Note: the PDK is modified. The flow below ran on IHP SG13G2 with a modified .lib file, in which the cells' delays, pin capacitances and power were randomly rescaled. The results are therefore not those of the original IHP SG13G2. The other PDK files (.lef, .gds, wire RC) are unchanged.

<file path="src/rtl/monitor_wl_rx.sv">
// Monitor write-line receiver: debounced single-strobe capture of mwl into a 4-deep FWFT FIFO.
// Optional feature macro: MONITOR_WL_RX_TIMESTAMP_EN adds a per-word 16-bit cycle timestamp (out_ts).
module monitor_wl_rx (
    input  logic        clk,
    input  logic        rst,
    input  logic [15:0] mwl,
    input  logic [5:0]  mw_str,
    input  logic [5:0]  src_en,
    output logic        out_valid,
    input  logic        out_ready,
    output logic [15:0] out_data,
    output logic [2:0]  out_src,
    output logic        ovf,
    input  logic        ovf_clr,
`ifdef MONITOR_WL_RX_TIMESTAMP_EN
    output logic [15:0] out_ts,
`endif
    output logic [7:0]  drop_cnt
);

    localparam int unsigned DATA_W = 16;
    localparam int unsigned SRC_N  = 6;
    localparam int unsigned IDX_W  = 3;
    localparam int unsigned DEPTH  = 4;
    localparam int unsigned CNT_W  = 3;
    localparam int unsigned DROP_W = 8;

    typedef enum logic [1:0] {
        ST_IDLE,
        ST_ARM,
        ST_HOLD
    } state_t;

    state_t              r_state;
    state_t              w_state_nxt;
    logic [IDX_W-1:0]    r_k;
    logic [IDX_W-1:0]    w_k_nxt;

    logic [SRC_N-1:0]    w_s;
    logic                w_any;
    logic                w_multi;
    logic [IDX_W-1:0]    w_idx;
    logic                w_capture;
    logic                w_multi_drop;

    logic [DATA_W-1:0]   r_data [DEPTH];
    logic [IDX_W-1:0]    r_src  [DEPTH];
    logic [CNT_W-1:0]    r_cnt;
    logic                r_valid;
    logic                r_ovf;
    logic [DROP_W-1:0]   r_drop;

    logic                w_full;
    logic                w_pop;
    logic                w_push;
    logic                w_drop;
    logic [CNT_W-1:0]    w_wr_idx;
    logic [CNT_W-1:0]    w_cnt_nxt;

    // Effective strobes, multi-bit detect and index encode
    always_comb begin
        w_s     = mw_str & src_en;
        w_any   = |w_s;
        w_multi = |(w_s & (w_s - SRC_N'(1)));
        w_idx   = '0;
        for (int i = 0; i < int'(SRC_N); i++) begin
            if (w_s[i]) begin
                w_idx = IDX_W'(i);
            end
        end
    end

    always_ff @(posedge clk) begin
        if (rst) begin
            r_state <= ST_IDLE;
            r_k     <= '0;
        end else begin
            r_state <= w_state_nxt;
            r_k     <= w_k_nxt;
        end
    end

    // A strobe must be seen alone for two consecutive cycles to capture
    always_comb begin
        w_state_nxt  = r_state;
        w_k_nxt      = r_k;
        w_capture    = 1'b0;
        w_multi_drop = 1'b0;
        case (r_state)
            ST_IDLE: begin
                if (w_multi) begin
                    w_state_nxt  = ST_HOLD;
                    w_multi_drop = 1'b1;
                end else if (w_any) begin
                    w_state_nxt = ST_ARM;
                    w_k_nxt     = w_idx;
                end
            end
            ST_ARM: begin
                if (w_s == (SRC_N'(1) << r_k)) begin
                    w_capture   = 1'b1;
                    w_state_nxt = ST_HOLD;
                end else begin
                    w_state_nxt = ST_IDLE;
                end
            end
            ST_HOLD: begin
                if (!w_any) begin
                    w_state_nxt = ST_IDLE;
                end
            end
            default: w_state_nxt = ST_IDLE;
        endcase
    end

    always_comb begin
        w_full    = (r_cnt == CNT_W'(DEPTH));
        w_pop     = r_valid & out_ready;
        w_push    = w_capture & (~w_full | w_pop);
        w_drop    = (w_capture & w_full & ~w_pop) | w_multi_drop;
        w_wr_idx  = r_cnt - CNT_W'(w_pop);
        w_cnt_nxt = r_cnt + CNT_W'(w_push) - CNT_W'(w_pop);
    end

    // Shift-register FIFO: entry 0 is always the head, so outputs come straight from flops
    always_ff @(posedge clk) begin
        if (rst) begin
            for (int i = 0; i < int'(DEPTH); i++) begin
                r_data[i] <= '0;
                r_src[i]  <= '0;
            end
            r_cnt   <= '0;
            r_valid <= 1'b0;
        end else begin
            for (int i = 0; i < int'(DEPTH); i++) begin
                if (w_pop && (i < int'(DEPTH) - 1)) begin
                    r_data[i] <= r_data[i+1];
                    r_src[i]  <= r_src[i+1];
                end
                if (w_push && (w_wr_idx == CNT_W'(i))) begin
                    r_data[i] <= mwl;
                    r_src[i]  <= r_k;
                end
            end
            r_cnt   <= w_cnt_nxt;
            r_valid <= (w_cnt_nxt != '0);
        end
    end

    // Sticky error flag and saturating drop counter; a new drop beats a clear
    always_ff @(posedge clk) begin
        if (rst) begin
            r_ovf  <= 1'b0;
            r_drop <= '0;
        end else if (w_drop) begin
            r_ovf <= 1'b1;
            if (ovf_clr) begin
                r_drop <= DROP_W'(1);
            end else if (r_drop != '1) begin
                r_drop <= r_drop + DROP_W'(1);
            end
        end else if (ovf_clr) begin
            r_ovf  <= 1'b0;
            r_drop <= '0;
        end
    end

`ifdef MONITOR_WL_RX_TIMESTAMP_EN
    logic [DATA_W-1:0] r_ts;
    logic [DATA_W-1:0] r_tsq [DEPTH];

    always_ff @(posedge clk) begin
        if (rst) begin
            r_ts <= '0;
            for (int i = 0; i < int'(DEPTH); i++) begin
                r_tsq[i] <= '0;
            end
        end else begin
            r_ts <= r_ts + DATA_W'(1);
            for (int i = 0; i < int'(DEPTH); i++) begin
                if (w_pop && (i < int'(DEPTH) - 1)) begin
                    r_tsq[i] <= r_tsq[i+1];
                end
                if (w_push && (w_wr_idx == CNT_W'(i))) begin
                    r_tsq[i] <= r_ts;
                end
            end
        end
    end

    assign out_ts = r_tsq[0];
`endif

    assign out_valid = r_valid;
    assign out_data  = r_data[0];
    assign out_src   = r_src[0];
    assign ovf       = r_ovf;
    assign drop_cnt  = r_drop;

endmodule

</file>
<file path="config.mk">
export PLATFORM = ihp-sg13g2
export DESIGN_NAME = monitor_wl_rx
export DESIGN_NICKNAME = d
export VERILOG_FILES = /design/src/rtl/monitor_wl_rx.sv
export SDC_FILE = /design/constraint.sdc
export NUM_CORES = 1
export LEC_CHECK = 0
export BUFFER_PORTS_ARGS = -buffer_cell sg13g2_buf_2
export CAP_MARGIN = 0
export CORE_MARGIN = 20
export CORE_UTILIZATION = 53
export CTS_CLUSTER_DIAMETER = 100
export DETAILED_ROUTE_END_ITERATION = 10
export GPL_ROUTABILITY_DRIVEN = 0
export LIB_FILES = /design/modified/sg13g2_stdcell_typ_1p20V_25C.lib
export PLACE_DENSITY_LB_ADDON = 0.12
export SETUP_SLACK_MARGIN = 0.5
export SLEW_MARGIN = 20
export SYNTH_ARGS = -nofsm -noshare
export SYNTH_HDL_FRONTEND = slang
export SYNTH_SLANG_ARGS = --single-unit
export TNS_END_PERCENT = 10
</file>
<file path="constraint.sdc">
create_clock -name clk -period 2.05 [get_ports clk]
set_input_delay 0.3075 -clock clk [delete_from_list [all_inputs] [get_ports clk]]
set_output_delay 0.3075 -clock clk [all_outputs]
set_load 0.01 [all_outputs]
</file>
<file path="ihp-sg13g2_excerpts/config.mk">
# Some lines of ihp-sg13g2/config.mk
# A value set with ?= is a default, which the design's own settings replace.
export DONT_USE_CELLS += \
sg13g2_lgcp_1 \
sg13g2_sighold \
sg13g2_slgcp_1 \
sg13g2_dfrbp_2
export IO_PLACER_V ?= Metal2
export IO_PLACER_H ?= Metal3
export MIN_ROUTING_LAYER    ?= Metal2
export MAX_ROUTING_LAYER    ?= Metal5
</file>
<file path="ihp-sg13g2_excerpts/tech.lef">
# Some lines of ihp-sg13g2/lef/sg13g2_tech.lef
LAYER Metal2
  TYPE ROUTING ;
  DIRECTION VERTICAL ;
  PITCH 0.48 ;
  WIDTH 0.20 ;
END Metal2
LAYER Metal3
  TYPE ROUTING ;
  DIRECTION HORIZONTAL ;
  PITCH 0.42 ;
  WIDTH 0.20 ;
END Metal3
LAYER Metal4
  TYPE ROUTING ;
  DIRECTION VERTICAL ;
  PITCH 0.48 ;
  WIDTH 0.20 ;
END Metal4
LAYER Metal5
  TYPE ROUTING ;
  DIRECTION HORIZONTAL ;
  PITCH 0.42 ;
  WIDTH 0.20 ;
END Metal5
# Some lines of ihp-sg13g2/lef/sg13g2_stdcell.lef
SITE CoreSite
  CLASS CORE ;
  SIZE 0.48 BY 3.78 ;
END CoreSite
</file>
<file path="ihp-sg13g2_excerpts/setRC.tcl">
# Some lines of ihp-sg13g2/setRC.tcl
# kohm/um and pF/um, for estimates until the routed wires are extracted.
set_layer_rc -layer Metal2 -resistance 2.53519E-03 -capacitance 1.69121E-04
set_layer_rc -layer Metal3 -resistance 1.54329E-03 -capacitance 1.82832E-04
set_layer_rc -layer Metal4 -resistance 6.31424E-04 -capacitance 1.66454E-04
set_layer_rc -layer Metal5 -resistance 6.84051E-04 -capacitance 8.57431E-05
set_wire_rc -signal -resistance 2.07259E-03 -capacitance 1.73072E-04
set_wire_rc -clock -resistance 2.48603E-03 -capacitance 1.44812E-04
</file>
<file path="ihp-sg13g2_excerpts/modified/cells.lib">
/* Modified .lib (not the original IHP SG13G2 values) */
/* Excerpt of the modified library that the flow read. Cells: for some kinds of gate, the type with
   the most total area after synthesis of run 1. It also covers part of the worst setup path after
   synthesis of run 1. Some of that path's arcs have their delay table, with only the index points
   near the path's slews and loads. Of an arc's conditions, only those that set its delay on the
   path are kept. Further tables are examples, with their first few index points only. Other cells,
   attributes and tables are omitted. */
/* /design/modified/sg13g2_stdcell_typ_1p20V_25C.lib (modified) */
library (sg13g2_stdcell_typ_1p20V_25C) {
  delay_model : table_lookup;
  capacitive_load_unit (1,pf);
  leakage_power_unit : "1pW";
  time_unit : "1ns";
  voltage_unit : "1V";
  nom_voltage : 1.2;
  power_lut_template (POWER_7x7ds1) {
    variable_1 : input_transition_time;
    variable_2 : total_output_net_capacitance;
  }
  lu_table_template (TIMING_DELAY_7x7ds1) {
    variable_1 : input_net_transition;
    variable_2 : total_output_net_capacitance;
  }
  power_lut_template (passive_POWER_7x1ds1) {
    variable_1 : input_transition_time;
  }
  cell (sg13g2_a21oi_1) {
    area : 9.072;
    cell_leakage_power : 80.1339;
    pin (Y) {
      direction : "output";
      function : "!((A1*A2)+B1)";
    }
    pin (A1) {
      direction : "input";
      capacitance : 0.00298378;
    }
    pin (A2) {
      direction : "input";
      capacitance : 0.003019;
    }
    pin (B1) {
      direction : "input";
      capacitance : 0.00284951;
    }
  }
  cell (sg13g2_a221oi_1) {
    area : 14.5152;
    pin (Y) {
      direction : "output";
      function : "!((A1*A2)+(B1*B2)+C1)";
      timing () {
        related_pin : "C1";
        timing_sense : negative_unate;
        timing_type : combinational;
        when : "(!A1 * !A2 * B1 * !B2)";
        cell_rise (TIMING_DELAY_7x7ds1) {
          index_1 ("0.0186, 0.0966, 0.174");
          index_2 ("0.001, 0.0234");
          values ( \
            "0.0839529, 0.314481", \
            "0.123142, 0.359048", \
            "0.150823, 0.403301" \
          );
        }
      }
    }
    pin (A1) {
      direction : "input";
      capacitance : 0.00293688;
    }
    pin (A2) {
      direction : "input";
      capacitance : 0.00297245;
    }
    pin (B1) {
      direction : "input";
      capacitance : 0.00289528;
    }
    pin (B2) {
      direction : "input";
      capacitance : 0.00299038;
    }
    pin (C1) {
      direction : "input";
      capacitance : 0.00282734;
    }
  }
  cell (sg13g2_and2_1) {
    area : 9.072;
    cell_leakage_power : 125.225;
    pin (X) {
      direction : "output";
      function : "(A*B)";
    }
    pin (A) {
      direction : "input";
      capacitance : 0.00226288;
    }
    pin (B) {
      direction : "input";
      capacitance : 0.00225715;
    }
  }
  cell (sg13g2_and3_2) {
    area : 12.7008;
    pin (X) {
      direction : "output";
      function : "(A*B*C)";
      timing () {
        related_pin : "C";
        timing_sense : positive_unate;
        timing_type : combinational;
        cell_rise (TIMING_DELAY_7x7ds1) {
          index_1 ("0.0966, 0.174, 0.3294, 0.6408");
          index_2 ("0.001, 0.0468");
          values ( \
            "0.176738, 0.278411", \
            "0.202824, 0.305914", \
            "0.244004, 0.350976", \
            "0.306977, 0.420342" \
          );
        }
      }
    }
    pin (A) {
      direction : "input";
      capacitance : 0.00227347;
    }
    pin (B) {
      direction : "input";
      capacitance : 0.00224632;
    }
    pin (C) {
      direction : "input";
      capacitance : 0.00224978;
    }
  }
  cell (sg13g2_buf_1) {
    area : 7.2576;
    cell_leakage_power : 59.5712;
    pin (X) {
      direction : "output";
      function : "A";
    }
    pin (A) {
      direction : "input";
      capacitance : 0.00226339;
    }
  }
  cell (sg13g2_buf_8) {
    area : 23.5872;
    pin (X) {
      direction : "output";
      function : "A";
      timing () {
        related_pin : "A";
        timing_sense : positive_unate;
        timing_type : combinational;
        cell_rise (TIMING_DELAY_7x7ds1) {
          index_1 ("0.0186, 0.0966, 0.174, 0.3294");
          index_2 ("0.001, 0.1872");
          values ( \
            "0.0826882, 0.190492", \
            "0.138644, 0.248189", \
            "0.175048, 0.287499", \
            "0.227689, 0.346745" \
          );
        }
      }
    }
    pin (A) {
      direction : "input";
      capacitance : 0.00856578;
    }
  }
  cell (sg13g2_dfrbpq_1) {
    area : 48.9888;
    cell_leakage_power : 357.361;
    pin (Q) {
      direction : "output";
      function : "IQ";
      timing () {
        related_pin : "CLK";
        timing_sense : non_unate;
        timing_type : rising_edge;
        cell_fall (TIMING_DELAY_7x7ds1) {
          index_1 ("0.0186, 0.0966, 0.174");
          index_2 ("0.001, 0.0234, 0.039");
          values ( \
            "0.172799, 0.234212, 0.272979", \
            "0.214921, 0.276475, 0.315395", \
            "0.243238, 0.30476, 0.343637" \
          );
        }
      }
    }
    pin (CLK) {
      direction : "input";
      capacitance : 0.00229883;
      internal_power () {
        rise_power (passive_POWER_7x1ds1) {
          index_1 ("0.0186, 0.0966");
          values ( \
            "0.0163493, 0.0157775" \
          );
        }
      }
    }
    pin (D) {
      direction : "input";
      capacitance : 0.00117828;
    }
    pin (RESET_B) {
      direction : "input";
      capacitance : 0.00422193;
    }
    ff (IQ,IQN) {
      clear : "RESET_B'";
      clocked_on : "CLK";
      next_state : "D";
    }
  }
  cell (sg13g2_inv_1) {
    area : 5.4432;
    cell_leakage_power : 56.0728;
    pin (Y) {
      direction : "output";
      function : "!(A)";
      timing () {
        related_pin : "A";
        timing_sense : negative_unate;
        timing_type : combinational;
        cell_rise (TIMING_DELAY_7x7ds1) {
          index_1 ("0.0186, 0.0966");
          index_2 ("0.001, 0.0234, 0.039");
          values ( \
            "0.0232381, 0.0959335, 0.144795", \
            "0.0450117, 0.143938, 0.194746" \
          );
        }
      }
    }
    pin (A) {
      direction : "input";
      capacitance : 0.00286745;
    }
  }
  cell (sg13g2_mux2_1) {
    area : 18.144;
    cell_leakage_power : 231.559;
    pin (X) {
      direction : "output";
      function : "(!S*A0)+(S*A1)";
      timing () {
        related_pin : "S";
        timing_sense : negative_unate;
        timing_type : combinational;
        when : "(A0 * !A1)";
        cell_fall (TIMING_DELAY_7x7ds1) {
          index_1 ("0.0186, 0.0966");
          index_2 ("0.001, 0.0234");
          values ( \
            "0.153854, 0.227199", \
            "0.190911, 0.264177" \
          );
        }
      }
      internal_power () {
        related_pin : "S";
        rise_power (POWER_7x7ds1) {
          index_1 ("0.0186, 0.0966, 0.174");
          index_2 ("0.001, 0.0234");
          values ( \
            "0.0137967, 0.0143752", \
            "0.0136579, 0.014207", \
            "0.0136104, 0.014052" \
          );
        }
      }
    }
    pin (A0) {
      direction : "input";
      capacitance : 0.00205761;
    }
    pin (A1) {
      direction : "input";
      capacitance : 0.00213461;
    }
    pin (S) {
      direction : "input";
      capacitance : 0.00373723;
    }
  }
  cell (sg13g2_nand2_1) {
    area : 7.2576;
    cell_leakage_power : 64.9965;
    pin (Y) {
      direction : "output";
      function : "!(A*B)";
      internal_power () {
        related_pin : "B";
        rise_power (POWER_7x7ds1) {
          index_1 ("0.0186, 0.0966");
          index_2 ("0.001, 0.0234");
          values ( \
            "0.00270459, 0.00290915", \
            "0.00249308, 0.00272041" \
          );
        }
      }
    }
    pin (A) {
      direction : "input";
      capacitance : 0.00227988;
    }
    pin (B) {
      direction : "input";
      capacitance : 0.00235271;
    }
  }
  cell (sg13g2_nand4_1) {
    area : 10.8864;
    pin (Y) {
      direction : "output";
      function : "!(A*B*C*D)";
      timing () {
        related_pin : "C";
        timing_sense : negative_unate;
        timing_type : combinational;
        cell_fall (TIMING_DELAY_7x7ds1) {
          index_1 ("0.0186, 0.0966");
          index_2 ("0.001, 0.0234");
          values ( \
            "0.0974033, 0.31625", \
            "0.128953, 0.353135" \
          );
        }
      }
    }
    pin (A) {
      direction : "input";
      capacitance : 0.00226811;
    }
    pin (B) {
      direction : "input";
      capacitance : 0.00237817;
    }
    pin (C) {
      direction : "input";
      capacitance : 0.00239297;
    }
    pin (D) {
      direction : "input";
      capacitance : 0.00236948;
    }
  }
  cell (sg13g2_nor2b_1) {
    area : 9.072;
    cell_leakage_power : 69.0367;
    pin (Y) {
      direction : "output";
      function : "!(A+!B_N)";
    }
    pin (A) {
      direction : "input";
      capacitance : 0.00304042;
    }
    pin (B_N) {
      direction : "input";
      capacitance : 0.00235657;
    }
  }
  cell (sg13g2_nor3_2) {
    area : 16.3296;
    pin (Y) {
      direction : "output";
      function : "!(A+B+C)";
      timing () {
        related_pin : "C";
        timing_sense : negative_unate;
        timing_type : combinational;
        cell_rise (TIMING_DELAY_7x7ds1) {
          index_1 ("0.0966, 0.174, 0.3294, 0.6408");
          index_2 ("0.001, 0.0468");
          values ( \
            "0.140445, 0.571335", \
            "0.169258, 0.633165", \
            "0.208844, 0.753072", \
            "0.26605, 0.949214" \
          );
        }
      }
    }
    pin (A) {
      direction : "input";
      capacitance : 0.00599008;
    }
    pin (B) {
      direction : "input";
      capacitance : 0.00598187;
    }
    pin (C) {
      direction : "input";
      capacitance : 0.00579472;
    }
  }
  cell (sg13g2_o21ai_1) {
    area : 9.072;
    cell_leakage_power : 106.378;
    pin (Y) {
      direction : "output";
      function : "!((A1+A2)*B1)";
      timing () {
        related_pin : "A1";
        timing_sense : negative_unate;
        timing_type : combinational;
        cell_fall (TIMING_DELAY_7x7ds1) {
          index_1 ("0.0186, 0.0966");
          index_2 ("0.001, 0.0234");
          values ( \
            "0.0829534, 0.253077", \
            "0.13105, 0.316033" \
          );
        }
      }
    }
    pin (A1) {
      direction : "input";
      capacitance : 0.00330412;
    }
    pin (A2) {
      direction : "input";
      capacitance : 0.00327379;
    }
    pin (B1) {
      direction : "input";
      capacitance : 0.00314544;
    }
  }
  cell (sg13g2_or3_1) {
    area : 12.7008;
    cell_leakage_power : 119.485;
    pin (X) {
      direction : "output";
      function : "(A+B+C)";
      timing () {
        related_pin : "A";
        timing_sense : positive_unate;
        timing_type : combinational;
        cell_rise (TIMING_DELAY_7x7ds1) {
          index_1 ("0.0186, 0.0966");
          index_2 ("0.001, 0.0234");
          values ( \
            "0.100062, 0.204905", \
            "0.163435, 0.268889" \
          );
        }
      }
    }
    pin (A) {
      direction : "input";
      capacitance : 0.002698;
    }
    pin (B) {
      direction : "input";
      capacitance : 0.00262874;
    }
    pin (C) {
      direction : "input";
      capacitance : 0.0024992;
    }
  }
  cell (sg13g2_tiehi) {
    area : 7.2576;
    cell_leakage_power : 52.2595;
    pin (L_HI) {
      direction : "output";
      function : "1";
    }
  }
  cell (sg13g2_xnor2_1) {
    area : 14.5152;
    cell_leakage_power : 177.238;
    pin (Y) {
      direction : "output";
      function : "!(A^B)";
      timing () {
        related_pin : "A";
        timing_sense : non_unate;
        timing_type : combinational;
        cell_rise (TIMING_DELAY_7x7ds1) {
          index_1 ("0.0186, 0.0966");
          index_2 ("0.001, 0.0234, 0.039");
          values ( \
            "0.0761545, 0.260981, 0.386886", \
            "0.114713, 0.306016, 0.432431" \
          );
        }
      }
    }
    pin (A) {
      direction : "input";
      capacitance : 0.00562179;
    }
    pin (B) {
      direction : "input";
      capacitance : 0.00508831;
    }
  }
}
</file>
(results with the modified .lib)
# == Yosys cells after proc, flatten, opt, wreduce, memory -nomap -nowiden ==
# Memory sizes are Yosys's and may differ from the RTL's.
# Index checks and enable logic that the tools add are counted.
# word_totals
output_inout_bits,29
mem_bits_rw,76
ff_bits,18
mem_count,2
# memory_table
memory,words,word_bits,read_ports,rd_clocked_by_memory_dff,write_ports,line_no,rtl
r_data,4,16,4,0,4,46,logic [DATA_W-1:0] r_data [DEPTH];
r_src,4,3,4,0,4,47,logic [IDX_W-1:0] r_src [DEPTH];
# classes
n_bitwise,25
n_reduce_logical,14
muxes,51
shift,1
n_eq_ne,10
add_sub_neg,5
# op_table
cell,n
$mux W16,7
$mux W8,4
$mux W3,9
$mux W1,24
$or A1 B1 Y1,16
$and A6 B6 Y6,2
$mux W2,6
$reduce_or A6 Y1,2
$add A8 B1 Y8 const B,1
$ne A8 B8 Y1 const B,1
$eq A3 B2 Y1 const B,2
$eq A6 B6 Y1,1
$pmux W2 S3,1
$shl A1 B3 Y6 const A,1
$sub A3 B1 Y3,2
$sub A6 B1 Y6 const B,1
$and A1 B1 Y1,4
$logic_and A1 B1 Y1,4
$reduce_and A2 Y1,2
$reduce_bool A2 Y1,2
$add A3 B1 Y3,1
$eq A3 B1 Y1 const B,1
$eq A3 B3 Y1 const B,1
$logic_not A3 Y1,1
8 further kinds,10

# == Depth between registers and ports, before layout ==
# Gate-level depths: netlist of run 1.
# logic_depth
word_depth,10
depth_mapped,11
ltp_nobuf,7

# == Least setup slack after synthesis of run 1 ==
# No wires, ideal clock.
# synth_timing
kind,register to register
from,register r_k[1]
to,memory r_data[0][10]
slack_ns,-0.099
path_stages_with_launch,11
setup_time_ns,0.138
t_required_ns,1.912
t_arrival_ns,2.011
path_cell_list,dfrbpq_1 buf_16 nor2_2 o21ai_1 a221oi_1 and3_2 nand4_1 nor3_2 buf_8 buf_8 mux2_1
# synth_lines
item,line_no,rtl
start: declaration,36,logic [IDX_W-1:0] r_k;
start signal: assignment,79,r_k <= w_k_nxt;
end: declaration,46,

# == Cells and area after synthesis of run 1, for the excerpt's cell types ==
# synth_cells_by_type
cell_type,n,total_area_um2
dfrbpq_1,94,4604.9
mux2_1,81,1469.7
nand2_1,135,979.8
a21oi_1,70,635.0
buf_1,44,319.3
nor2b_1,23,208.7
buf_8,5,117.9
and2_1,12,108.9
o21ai_1,9,81.6
a221oi_1,5,72.6
nand4_1,5,54.4
inv_1,6,32.7
nor3_2,2,32.7
or3_1,2,25.4
xnor2_1,1,14.5
and3_2,1,12.7
tiehi,1,7.3
other types (17),75,828.9
total,571,9607.0

# == Slew, load and delay along the worst setup path after synthesis of run 1 ==
# No wires, ideal clock.
# synth_launch
kind,register to register
launch_clk_at_ns,0.0000
# synth_path_arcs
cell_type,pins,edges,input_slew_ns,fanout,load_cap_pF,arc_delay_ns
dfrbpq_1,CLK->Q,rise->fall,0.0000,1,0.0168,0.2060
buf_16,A->X,fall->fall,0.0668,9,0.0249,0.1337
nor2_2,A->Y,fall->rise,0.0330,2,0.0057,0.1172
o21ai_1,A1->Y,rise->fall,0.0887,1,0.0028,0.1405
a221oi_1,C1->Y,fall->rise,0.0788,3,0.0072,0.1795
and3_2,C->X,rise->rise,0.2203,4,0.0104,0.2366
nand4_1,C->Y,rise->fall,0.0579,2,0.0112,0.2145
nor3_2,C->Y,fall->rise,0.1978,1,0.0087,0.2555
buf_8,A->X,rise->rise,0.2334,10,0.0426,0.2209
buf_8,A->X,rise->rise,0.0646,10,0.0377,0.1371
mux2_1,S->X,rise->fall,0.0504,1,0.0012,0.1696
# synth_path_end
t_arrival_ns,2.0110
t_required_ns,1.9122
slack_ns,-0.0988

(results with the modified .lib)
==> metrics.txt, run 1 <==
Die Ht 174.6 microns; mean post-synth cell area 16.83 sq um; number of unique standard cell types used by synthesis 34; DIE AREA 30,500 sq um; dpl hpwl 13.35 mm; final non-filler cell total 799; Peak VDD IR 22.58 mV; Metal4 wire len 247 microns; violated checks max-fanout violations, negative setup slack; routed wire length per instance 21.74 microns; Core ar. 17,270 sq um; CP Capture Type flop; endpoints failing setup 56; Slew headroom 86.73%; overflow left after global routing 0; CTS root buf buf_4; Total Routing Usage GR 7.726%; via count 4,278; fmax 458.9 MHz; well-tap cell count 0; max incr delay on CP 440 ps; Hold Fails Final Rpt 0; DRC viols 0; type of origin of the critical path flop; H-tree depth 4; synth top area cells dfrbpq_1 48%, mux2_1 15%, nand2_1 10%; minimum clock period after layout 2179 ps; reg2reg start r_k[1]; Synth Flop Type dfrbpq_1; first-pass GRT wire length 27.99 mm; slowest stage cell, crit path or4_1; cell taking the most area after synthesis dfrbpq_1; count leader, synth nand2_1; DR WL Metal3 7.233 mm; Buf/Inv on CP 2; nets 818; CTS clk-pin slew, worst paths 60 ps; Worst Skew 5.674 ps; vias in the first global route 4,378; via density per instance 5.354; IO Port Bufs 60; Syn Inst Count 571; CTS tree built; initial antenna violation count 0; Die Wd 174.6 microns; final antenna-violating net count 0; hold path endpoint r_data[0][5]; Worst-Skew Late Latency 530 ps; CP Max Fanout 6; status finished, violations left; Data arrival, critical path 2570 ps; Synth Cell Area 9607 sq um; CP top delay family simple AND/OR/NAND/NOR gates; Crit Path Category flop to flop; # rows 34; Post-Route WL 17.37 mm; cts bufs inserted 17; crit-path cells nor2_2 -> o21ai_1 -> a221oi_1 -> and3_2 -> buf_1 -> nand2_1 -> or4_1 -> buf_4 -> mux2_1; Synth Warn # 1; unrepaired setup endpoints after global routing true; Final period util 106.3%; RR Endpoint r_data[0][22]; setup ws final -129.1 ps; sequential element share of the synthesized area 47.93%; area grow syn2layout 21.79%; Iteration-0 DRC Markers 193; worst-case setup slack after placement -364.4 ps; Max Slew Vio Count 0; Clock Path Buffers 2; Crit path required time 2440 ps; Yosys top cell area share 47.93%; Metal2 wire length 9.892 mm; worst slew pin tran 332.7 ps; post-route setup TNS -4623 ps; Max-Cap Viols 0; r2r setup slk -130 ps; share of cells above drive strength 1 15.39%; Lkg Pwr 0.3294 uW; largest net degree at the start of global routing 17; clk sinks 94; WHS Path Cells 2; Fin Hold WS 41.52 ps; Placed Cells 760; max-fanout violation count 1; pwr/cell area 495.4 nW/um^2; initial core utilization 55.62%; First-pass DRT Iterations 4; synth cell count leaders 135 x nand2_1, 94 x dfrbpq_1, 81 x mux2_1, 70 x a21oi_1, 44 x buf_1; worst hold start mwl[5]; worst r2r path cells 9; register bit total from synthesis 94; I/O Pins 61; class of the tightest hold or removal check primary input to flop; final core utilization 67.74%; Diodes inserted 0
cell type report:
type	instances	area, sq um
inverter	6	32.66
fill	910	5572
sequential	94	4610
timing repair buffer	163	1502
multi-input combinational	410	4373
clock buffer	32	500.8
tie	94	682.2
worst max path at each step:
stage                           from             to  cells after the start
after floorplan            src_en[1]  r_data[0][10]                      9
after global placement     src_en[1]  r_data[0][43]                      9
after detailed placement   mw_str[2]  r_data[0][46]                      9
after CTS                 r_state[0]  r_data[0][15]                      9
after global routing          r_k[1]  r_data[0][22]                      9
final                         r_k[1]  r_data[0][22]                      9
layout by cell type, fill, tap and decap left out, types with 2 or more instances in the layout:
cell and count:
mux2_1 81, and4_1 2, nor3_1 4, a22oi_1 7, nor2_2 3, nor3_2 4
and3_1 3, tiehi 94, nand3_1 11, buf_4 7, or2_1 2, a21o_1 3
nand2b_1 3, nor2_1 19, a21oi_1 69, mux2_2 2, nor2b_2 3, buf_2 74
inv_1 6, a221oi_1 5, buf_16 2, and2_1 12, nor2b_1 20, nand4_1 5
nand2_1 134, or3_1 2, buf_1 92, dfrbpq_2 3, buf_8 20, a21oi_2 2
o21ai_1 9, dfrbpq_1 91
worst reg2reg max path, stage delays in order (launching register included):
cell,delay [ps]
dfrbpq_2,240
nor2_2,150
o21ai_1,140
a221oi_1,180
and3_2,220
buf_1,140
nand2_1,110
or4_1,440
buf_4,230
mux2_1,170
power by group:
| part | switching [uW] | internal [uW] | total [uW] |
|---|---|---|---|
| Sequential | 17.5 | 3710 | 3730 |
| Clock | 457 | 1180 | 1640 |
| Combinational | 211 | 221 | 432 |
registers in the layout, indices dropped and copies added (netlist names):
name / cells
ovf: 1
r_cnt: 3
r_state: 2
r_k: 3
drop_cnt: 8
r_src: 12
out_valid: 1
r_data: 64
stage by stage:
| step | area [sq um] | power (uW) |
|---|---|---|
| floorplan | 10330 | 4059 |
| global placement | 11040 | 4192 |
| detailed placement | 11040 | 4201 |
| CTS | 11600 | 5804 |
| global route | 11700 | 5927 |
| finish | 11700 | 5796 |
kinds of logic (layout without fill, tap and decap cells):
logic type | Yosys count | count (layout) | synth area share, %
other | 1 | 94 | 0.07555
flip-flops | 94 | 94 | 47.93
buffers and inverters | 66 | 201 | 7.026
AO/OA/AOI/OAI | 95 | 95 | 9.554
XOR/XNOR | 1 | 1 | 0.1511
AND/OR/NAND/NOR | 231 | 231 | 19.55
multiplexers | 83 | 83 | 15.71
layer usage:
metal,share of wire [%],GRT usage (%)
Metal2,57,20.08
Metal3,42,11.79
Metal4,1.4,0
Metal5,0,0
timing repair:
item | in CTS | in global routing
endpoints found under the setup margin | 91 | 94
setup buffers | 5 | 2
pin swaps | 10 | 14
gates cloned | 0 | 0
gates resized for setup | 6 | 14
hold buffers | 0 | 0
No activity file was read; power rests on OpenSTA's default activity.
==> run 2, diff against run 1 <==
Settings changed: CORE_UTILIZATION 53 to 59, REMOVE_ABC_BUFFERS set to 1.
Clock period 2.05 ns to 2.2 ns, I/O delays scaled along.
(results with the modified .lib)
==> metrics.txt, run 2 (synthesized netlist as in run 1, its figures left out) <==
IO Port Bufs 60 (unchanged); Data arrival, critical path 2640 ps (+70 ps); Sw Ratio 11.25% (-0.57 points); number of flip-flops under the largest register name 64 (unchanged); Crit path required time 2580 ps (+140 ps); Metal3 GRT Util 12.04% (+0.24 points); worst slew pin tran 339.3 ps (+6.531 ps); Total Routing Usage GR 8.250% (+0.52 points); violated checks max-fanout violations, negative setup slack; largest net degree at the start of global routing 17 (unchanged); Diodes inserted 0 (unchanged); Worst-Skew Late Latency 520 ps (about the same); max-fanout violation count 1 (unchanged); Die Ht 167.6 microns (-4.0%); Die Wd 167.6 microns (-4.0%); DRC viols 0 (unchanged); share of cells above drive strength 1 14.54% (-0.85 points); Peak VDD IR 8.142 mV (-64%); Sw Pwr 587.5 uW (-14%); most frequent cells in the layout 135 x nand2_1, 94 x tiehi, 92 x dfrbpq_1, 81 x mux2_1, 73 x buf_1; Post-Route WL 16.92 mm (-2.6%); Iteration-0 DRC Markers 222 (+15%); commonest non-fill, non-tap cell in the layout nand2_1; vias in the first global route 4,366 (-0.27%); CTS tree built; clk sinks 94 (unchanged); pwr/cell area 454.3 nW/um^2 (-8.3%); Hold Fails Final Rpt 0 (unchanged); minimum clock period after layout 2259 ps (+80.07 ps); Max-Cap Viols 0 (unchanged); DIE AREA 28,090 sq um (-7.9%); I/O Pins 61 (unchanged); area grow syn2layout 19.66%; placed instance area 10,890 sq um (-1.4%); nets 809 (-1.1%); grt Metal4 use 0.2109% (+0.21 points); Slew headroom 86.47% (-0.26 points); cts bufs inserted 17 (unchanged); Final period util 102.7% (-3.6 points); CP Capture Type flop; routed wire length per instance 21.78 microns (+0.16%); class of the tightest hold or removal check primary input to flop; via count 4,364 (+2.0%); Lkg Pwr 0.2771 uW (-16%); overflow left after global routing 0 (unchanged); via density per instance 5.616 (+4.9%); register with the most flip-flops r_data; # rows 33 (-2.9%); type of origin of the critical path flop; First-pass DRT Iterations 4 (unchanged); well-tap cell count 0 (unchanged); first-pass GRT wire length 27.33 mm (-2.4%); CTS root buf buf_4; final antenna-violating net count 0 (unchanged); unrepaired setup endpoints after global routing true; CTS clk-pin slew, worst paths 60 ps (about the same); Crit Path Category flop to flop; Final Instance Area 11,500 sq um (-1.8%); sequential cell fraction of total power 66.6% (+2.3 points); initial antenna violation count 0 (unchanged); Pint 4635 uW (-9.3%); CP Max Fanout 4 (-2); Max Slew Vio Count 0 (unchanged); Metal2 Resource Use GR 22.00% (+1.9 points); dpl hpwl 13.09 mm (-1.9%); Fin Hold WS 74.10 ps (+32.57 ps); Core ar. 15,870 sq um (-8.1%); Worst Skew 14.02 ps (+8.349 ps); grt peak-use layer Metal2; setup ws final -59.19 ps (+69.93 ps); status finished, violations left; Clock power frac 26.1% (-2.1 points); endpoints failing setup 37 (-34%); H-tree depth 4 (unchanged); fmax 442.6 MHz (-3.5%); initial core utilization 60.55% (+4.9 points); Clock Path Buffers 2 (unchanged); power share of the combinational group 7.4% (about the same)
-- run 2: cell types whose count changed in the layout (fill, tap and decap cells not counted), sizes merged --
cell,previous run,this run
buf,195,173
-- run 2: metrics by stage --
step,setup slack (ps),cells,utilization (%),TNS [ps],total power (uW)
3_3_place_gp,-249.7,750,68.61,-9893,3886
2_1_floorplan,-656.2,604,-,-30100,3700
6_report,-59.19,777,72.45,-1264,5223
3_5_place_dp,-330.8,750,68.61,-13700,3896
5_1_grt,-206.5,777,72.45,-9043,5341
4_1_cts,16.89,777,71.97,0,5239
-- run 2: area by class of cell --
class | instances | area (sq um)
Timing Repair Buffer | 154 | 1433
Fill cell | 721 | 4371
Multi-Input combinational cell | 410 | 4331
Tie cell | 94 | 682.2
Inverter | 6 | 34.47
Clock buffer | 19 | 406.4
Sequential cell | 94 | 4609
-- run 2: power groups by stage --
stage / Sequential [uW] / Clock, uW / Combinational, uW
2_1_floorplan: 3540 / 0 / 160
3_3_place_gp: 3530 / 0 / 352
3_5_place_dp: 3530 / 0 / 362
4_1_cts: 3470 / 1390 / 372
5_1_grt: 3470 / 1450 / 421
6_report: 3480 / 1360 / 384
-- run 2: routing by layer --
layer   wire length, microns  part of all wire [%]
Metal3                  6935                    41
Metal4                   632                   3.7
Metal2                  9353                    55
Metal5                     0                     0
-- run 2: critical path: stages (launching register included) --
cell and delay (ps):
dfrbpq_2 230, nor2_2 160, o21ai_1 150, a221oi_1 190, and3_2 230, nand4_1 280, nor3_2 330, buf_8 240
buf_8 130, mux2_2 190
-- run 2: final timing paths --
check	slack, ps	to	cells past startpoint	from
hold / removal	70	r_data[0][24]	2	mwl[8]
setup reg to reg	-60	r_src[0][1]	9	r_k[2]
setup / recovery	-60	r_src[0][1]	9	r_k[2]
hold reg to reg	430	ovf	2	ovf
-- run 2: timing repair --
action                     in CTS  in global routing
setup buffers                   8                  0
hold buffers                    0                  0
setup endpoints to repair      89                 90
pin swaps                       9                  7
gates resized for setup        10                 14
==> run 3, diff against run 2 <==
Settings changed: TNS_END_PERCENT 10 to 100.
(results with the modified .lib)
==> metrics.txt, run 3 (synthesized netlist as in run 1, its figures left out) <==
Final period util 104.5% (+1.8 points); Slew headroom 86.53% (about the same); largest net degree at the start of global routing 17 (unchanged); routed wire length per instance 22.14 microns (+1.7%); area grow syn2layout 23.72%; reg2reg start r_k[2]; vias in the first global route 4,389 (+0.53%); initial core utilization 60.55% (unchanged); CTS tree built; First-pass DRT Iterations 4 (unchanged); Data arrival, critical path 2680 ps (+40 ps); share of cells above drive strength 1 16.01% (+1.5 points); endpoints failing setup 58 (+57%); Buf/Inv on CP 2 (unchanged); Pint 4665 uW (+0.65%); via count 4,449 (+1.9%); Lkg Pwr 0.2627 uW (-5.2%); Max Slew Vio Count 0 (unchanged); most frequent cells in the layout 134 x nand2_1, 94 x tiehi, 92 x dfrbpq_1, 81 x mux2_1, 81 x buf_1; pwr/cell area 443.0 nW/um^2 (-2.5%); sequential cell fraction of total power 66.0% (-0.6 points); initial antenna violation count 0 (unchanged); Crit path required time 2580 ps (about the same); Total Routing Usage GR 8.377% (+0.13 points); status finished, violations left; max-fanout violation count 1 (unchanged); fmax 435.0 MHz (-1.7%); worst-case setup slack after placement -330.8 ps (unchanged); Post-Route WL 17.42 mm (+3.0%); Worst-Skew Late Latency 520 ps (about the same); CP Max Fanout 4 (unchanged); via density per instance 5.653 (+0.65%); final non-filler cell total 787 (+1.3%); hold buffers post-CTS 0 (unchanged); type of origin of the critical path flop; class of the tightest hold or removal check primary input to flop; I/O Pins 61 (unchanged); dpl hpwl 13.09 mm (unchanged); setup ws final -99.00 ps (-39.81 ps); nets 819 (+1.2%); Sw Ratio 11.40% (+0.15 points); violated checks max-fanout violations, negative setup slack; Placed Cells 750 (unchanged); # rows 33 (unchanged); Die Wd 167.6 microns (unchanged); unrepaired setup endpoints after global routing true; Diodes inserted 0 (unchanged); first-pass GRT wire length 27.71 mm (+1.4%); worst slew pin tran 337.8 ps (-1.428 ps); commonest non-fill, non-tap cell in the layout nand2_1; Iteration-0 DRC Markers 304 (+37%); Max-Cap Viols 0 (unchanged); minimum clock period after layout 2299 ps (+39.81 ps); slowest stage cell, crit path nor3_2; IO Port Bufs 60 (unchanged); CP top delay family simple AND/OR/NAND/NOR gates; Worst Skew 15.41 ps (+1.385 ps); Peak VDD IR 4.975 mV (-39%); Crit Path Category flop to flop; worst hold start mwl[8]; final antenna-violating net count 0 (unchanged); Clock power frac 25.9% (-0.2 points); cts bufs inserted 17 (unchanged); max incr delay on CP 360 ps (+30 ps); CTS clk-pin slew, worst paths 60 ps (about the same); CP Capture Type flop; power share of the combinational group 8.1% (+0.7 points); Die Ht 167.6 microns (unchanged); post-route setup TNS -2843 ps (-1579 ps); Hold Fails Final Rpt 0 (unchanged); H-tree depth 4 (unchanged); register with the most flip-flops r_data; CTS root buf buf_4; crit-path cells nor2_2 -> o21ai_1 -> a221oi_1 -> and3_2 -> nand4_1 -> nor3_2 -> buf_8 -> buf_16 -> mux2_2; number of flip-flops under the largest register name 64 (unchanged); Core ar. 15,870 sq um (unchanged); overflow left after global routing 0 (unchanged); DRC viols 0 (unchanged); clk sinks 94 (unchanged); DIE AREA 28,090 sq um (unchanged); well-tap cell count 0 (unchanged); crit path from r_k[2]; Clock Path Buffers 2 (unchanged); Sw Pwr 600.4 uW (+2.2%)
[run 3: cell types whose count changed in the layout (fill, tap and decap cells not counted), sizes merged]
cell / previous run / this run
buf: 173 / 183
[run 3: worst paths after layout]
check / slack, ps / cells past startpoint / end
hold / removal: 70 / 2 / r_data[0][24]
setup / recovery: -100 / 9 / r_src[0][1]
setup reg to reg: -100 / 9 / r_src[0][1]
hold reg to reg: 440 / 2 / ovf
[run 3: layout make-up]
class,instances,area (sq um)
multi-input combinational,410,4398
fill,683,3981
tie,94,682.2
timing repair buffer,164,1758
sequential,94,4609
inverter,6,32.66
clock buffer,19,406.4
[run 3: worst register-to-register path, stage by stage, from the launching register on]
cell and delay, ps:
dfrbpq_2 230, nor2_2 150, o21ai_1 140, a221oi_1 190, and3_2 230, nand4_1 280, nor3_2 360, buf_8 260
buf_16 130, mux2_2 190
[run 3: what timing repair did]
item	4_1_cts	5_1_grt
gates resized for setup	34	18
setup endpoints to repair	89	90
setup buffers	12	6
pin swaps	18	10
[run 3: through the flow]
step	util, %	total power [uW]	hold WS [ps]	instance area [sq um]
2_1_floorplan	-	3700	383.6	9640
3_3_place_gp	68.61	3886	382.2	10890
3_5_place_dp	68.61	3896	413.6	10890
4_1_cts	73.50	5251	46.26	11660
5_1_grt	74.91	5386	24.93	11890
6_report	74.91	5266	74.29	11890
[run 3: power by group through the flow]
| stage | Sequential (uW) | Combinational [uW] | Clock (uW) |
|---|---|---|---|
| detailed placement | 3530 | 362 | 0 |
| global placement | 3530 | 352 | 0 |
| global route | 3470 | 463 | 1450 |
| floorplan | 3540 | 160 | 0 |
| CTS | 3470 | 384 | 1390 |
| finish | 3480 | 425 | 1360 |
[run 3: per-layer routing]
| metal | routed length [microns] | vias to the layer above | part of all wire [%] | track usage [%] |
|---|---|---|---|---|
| Metal1 | - | 2334 | - | - |
| Metal2 | 9715 | 1996 | 56 | 22.39 |
| Metal3 | 7051 | 119 | 40 | 12.16 |
| Metal4 | 657 | 0 | 3.8 | 0.2433 |
| Metal5 | 0 | - | 0 | 0 |
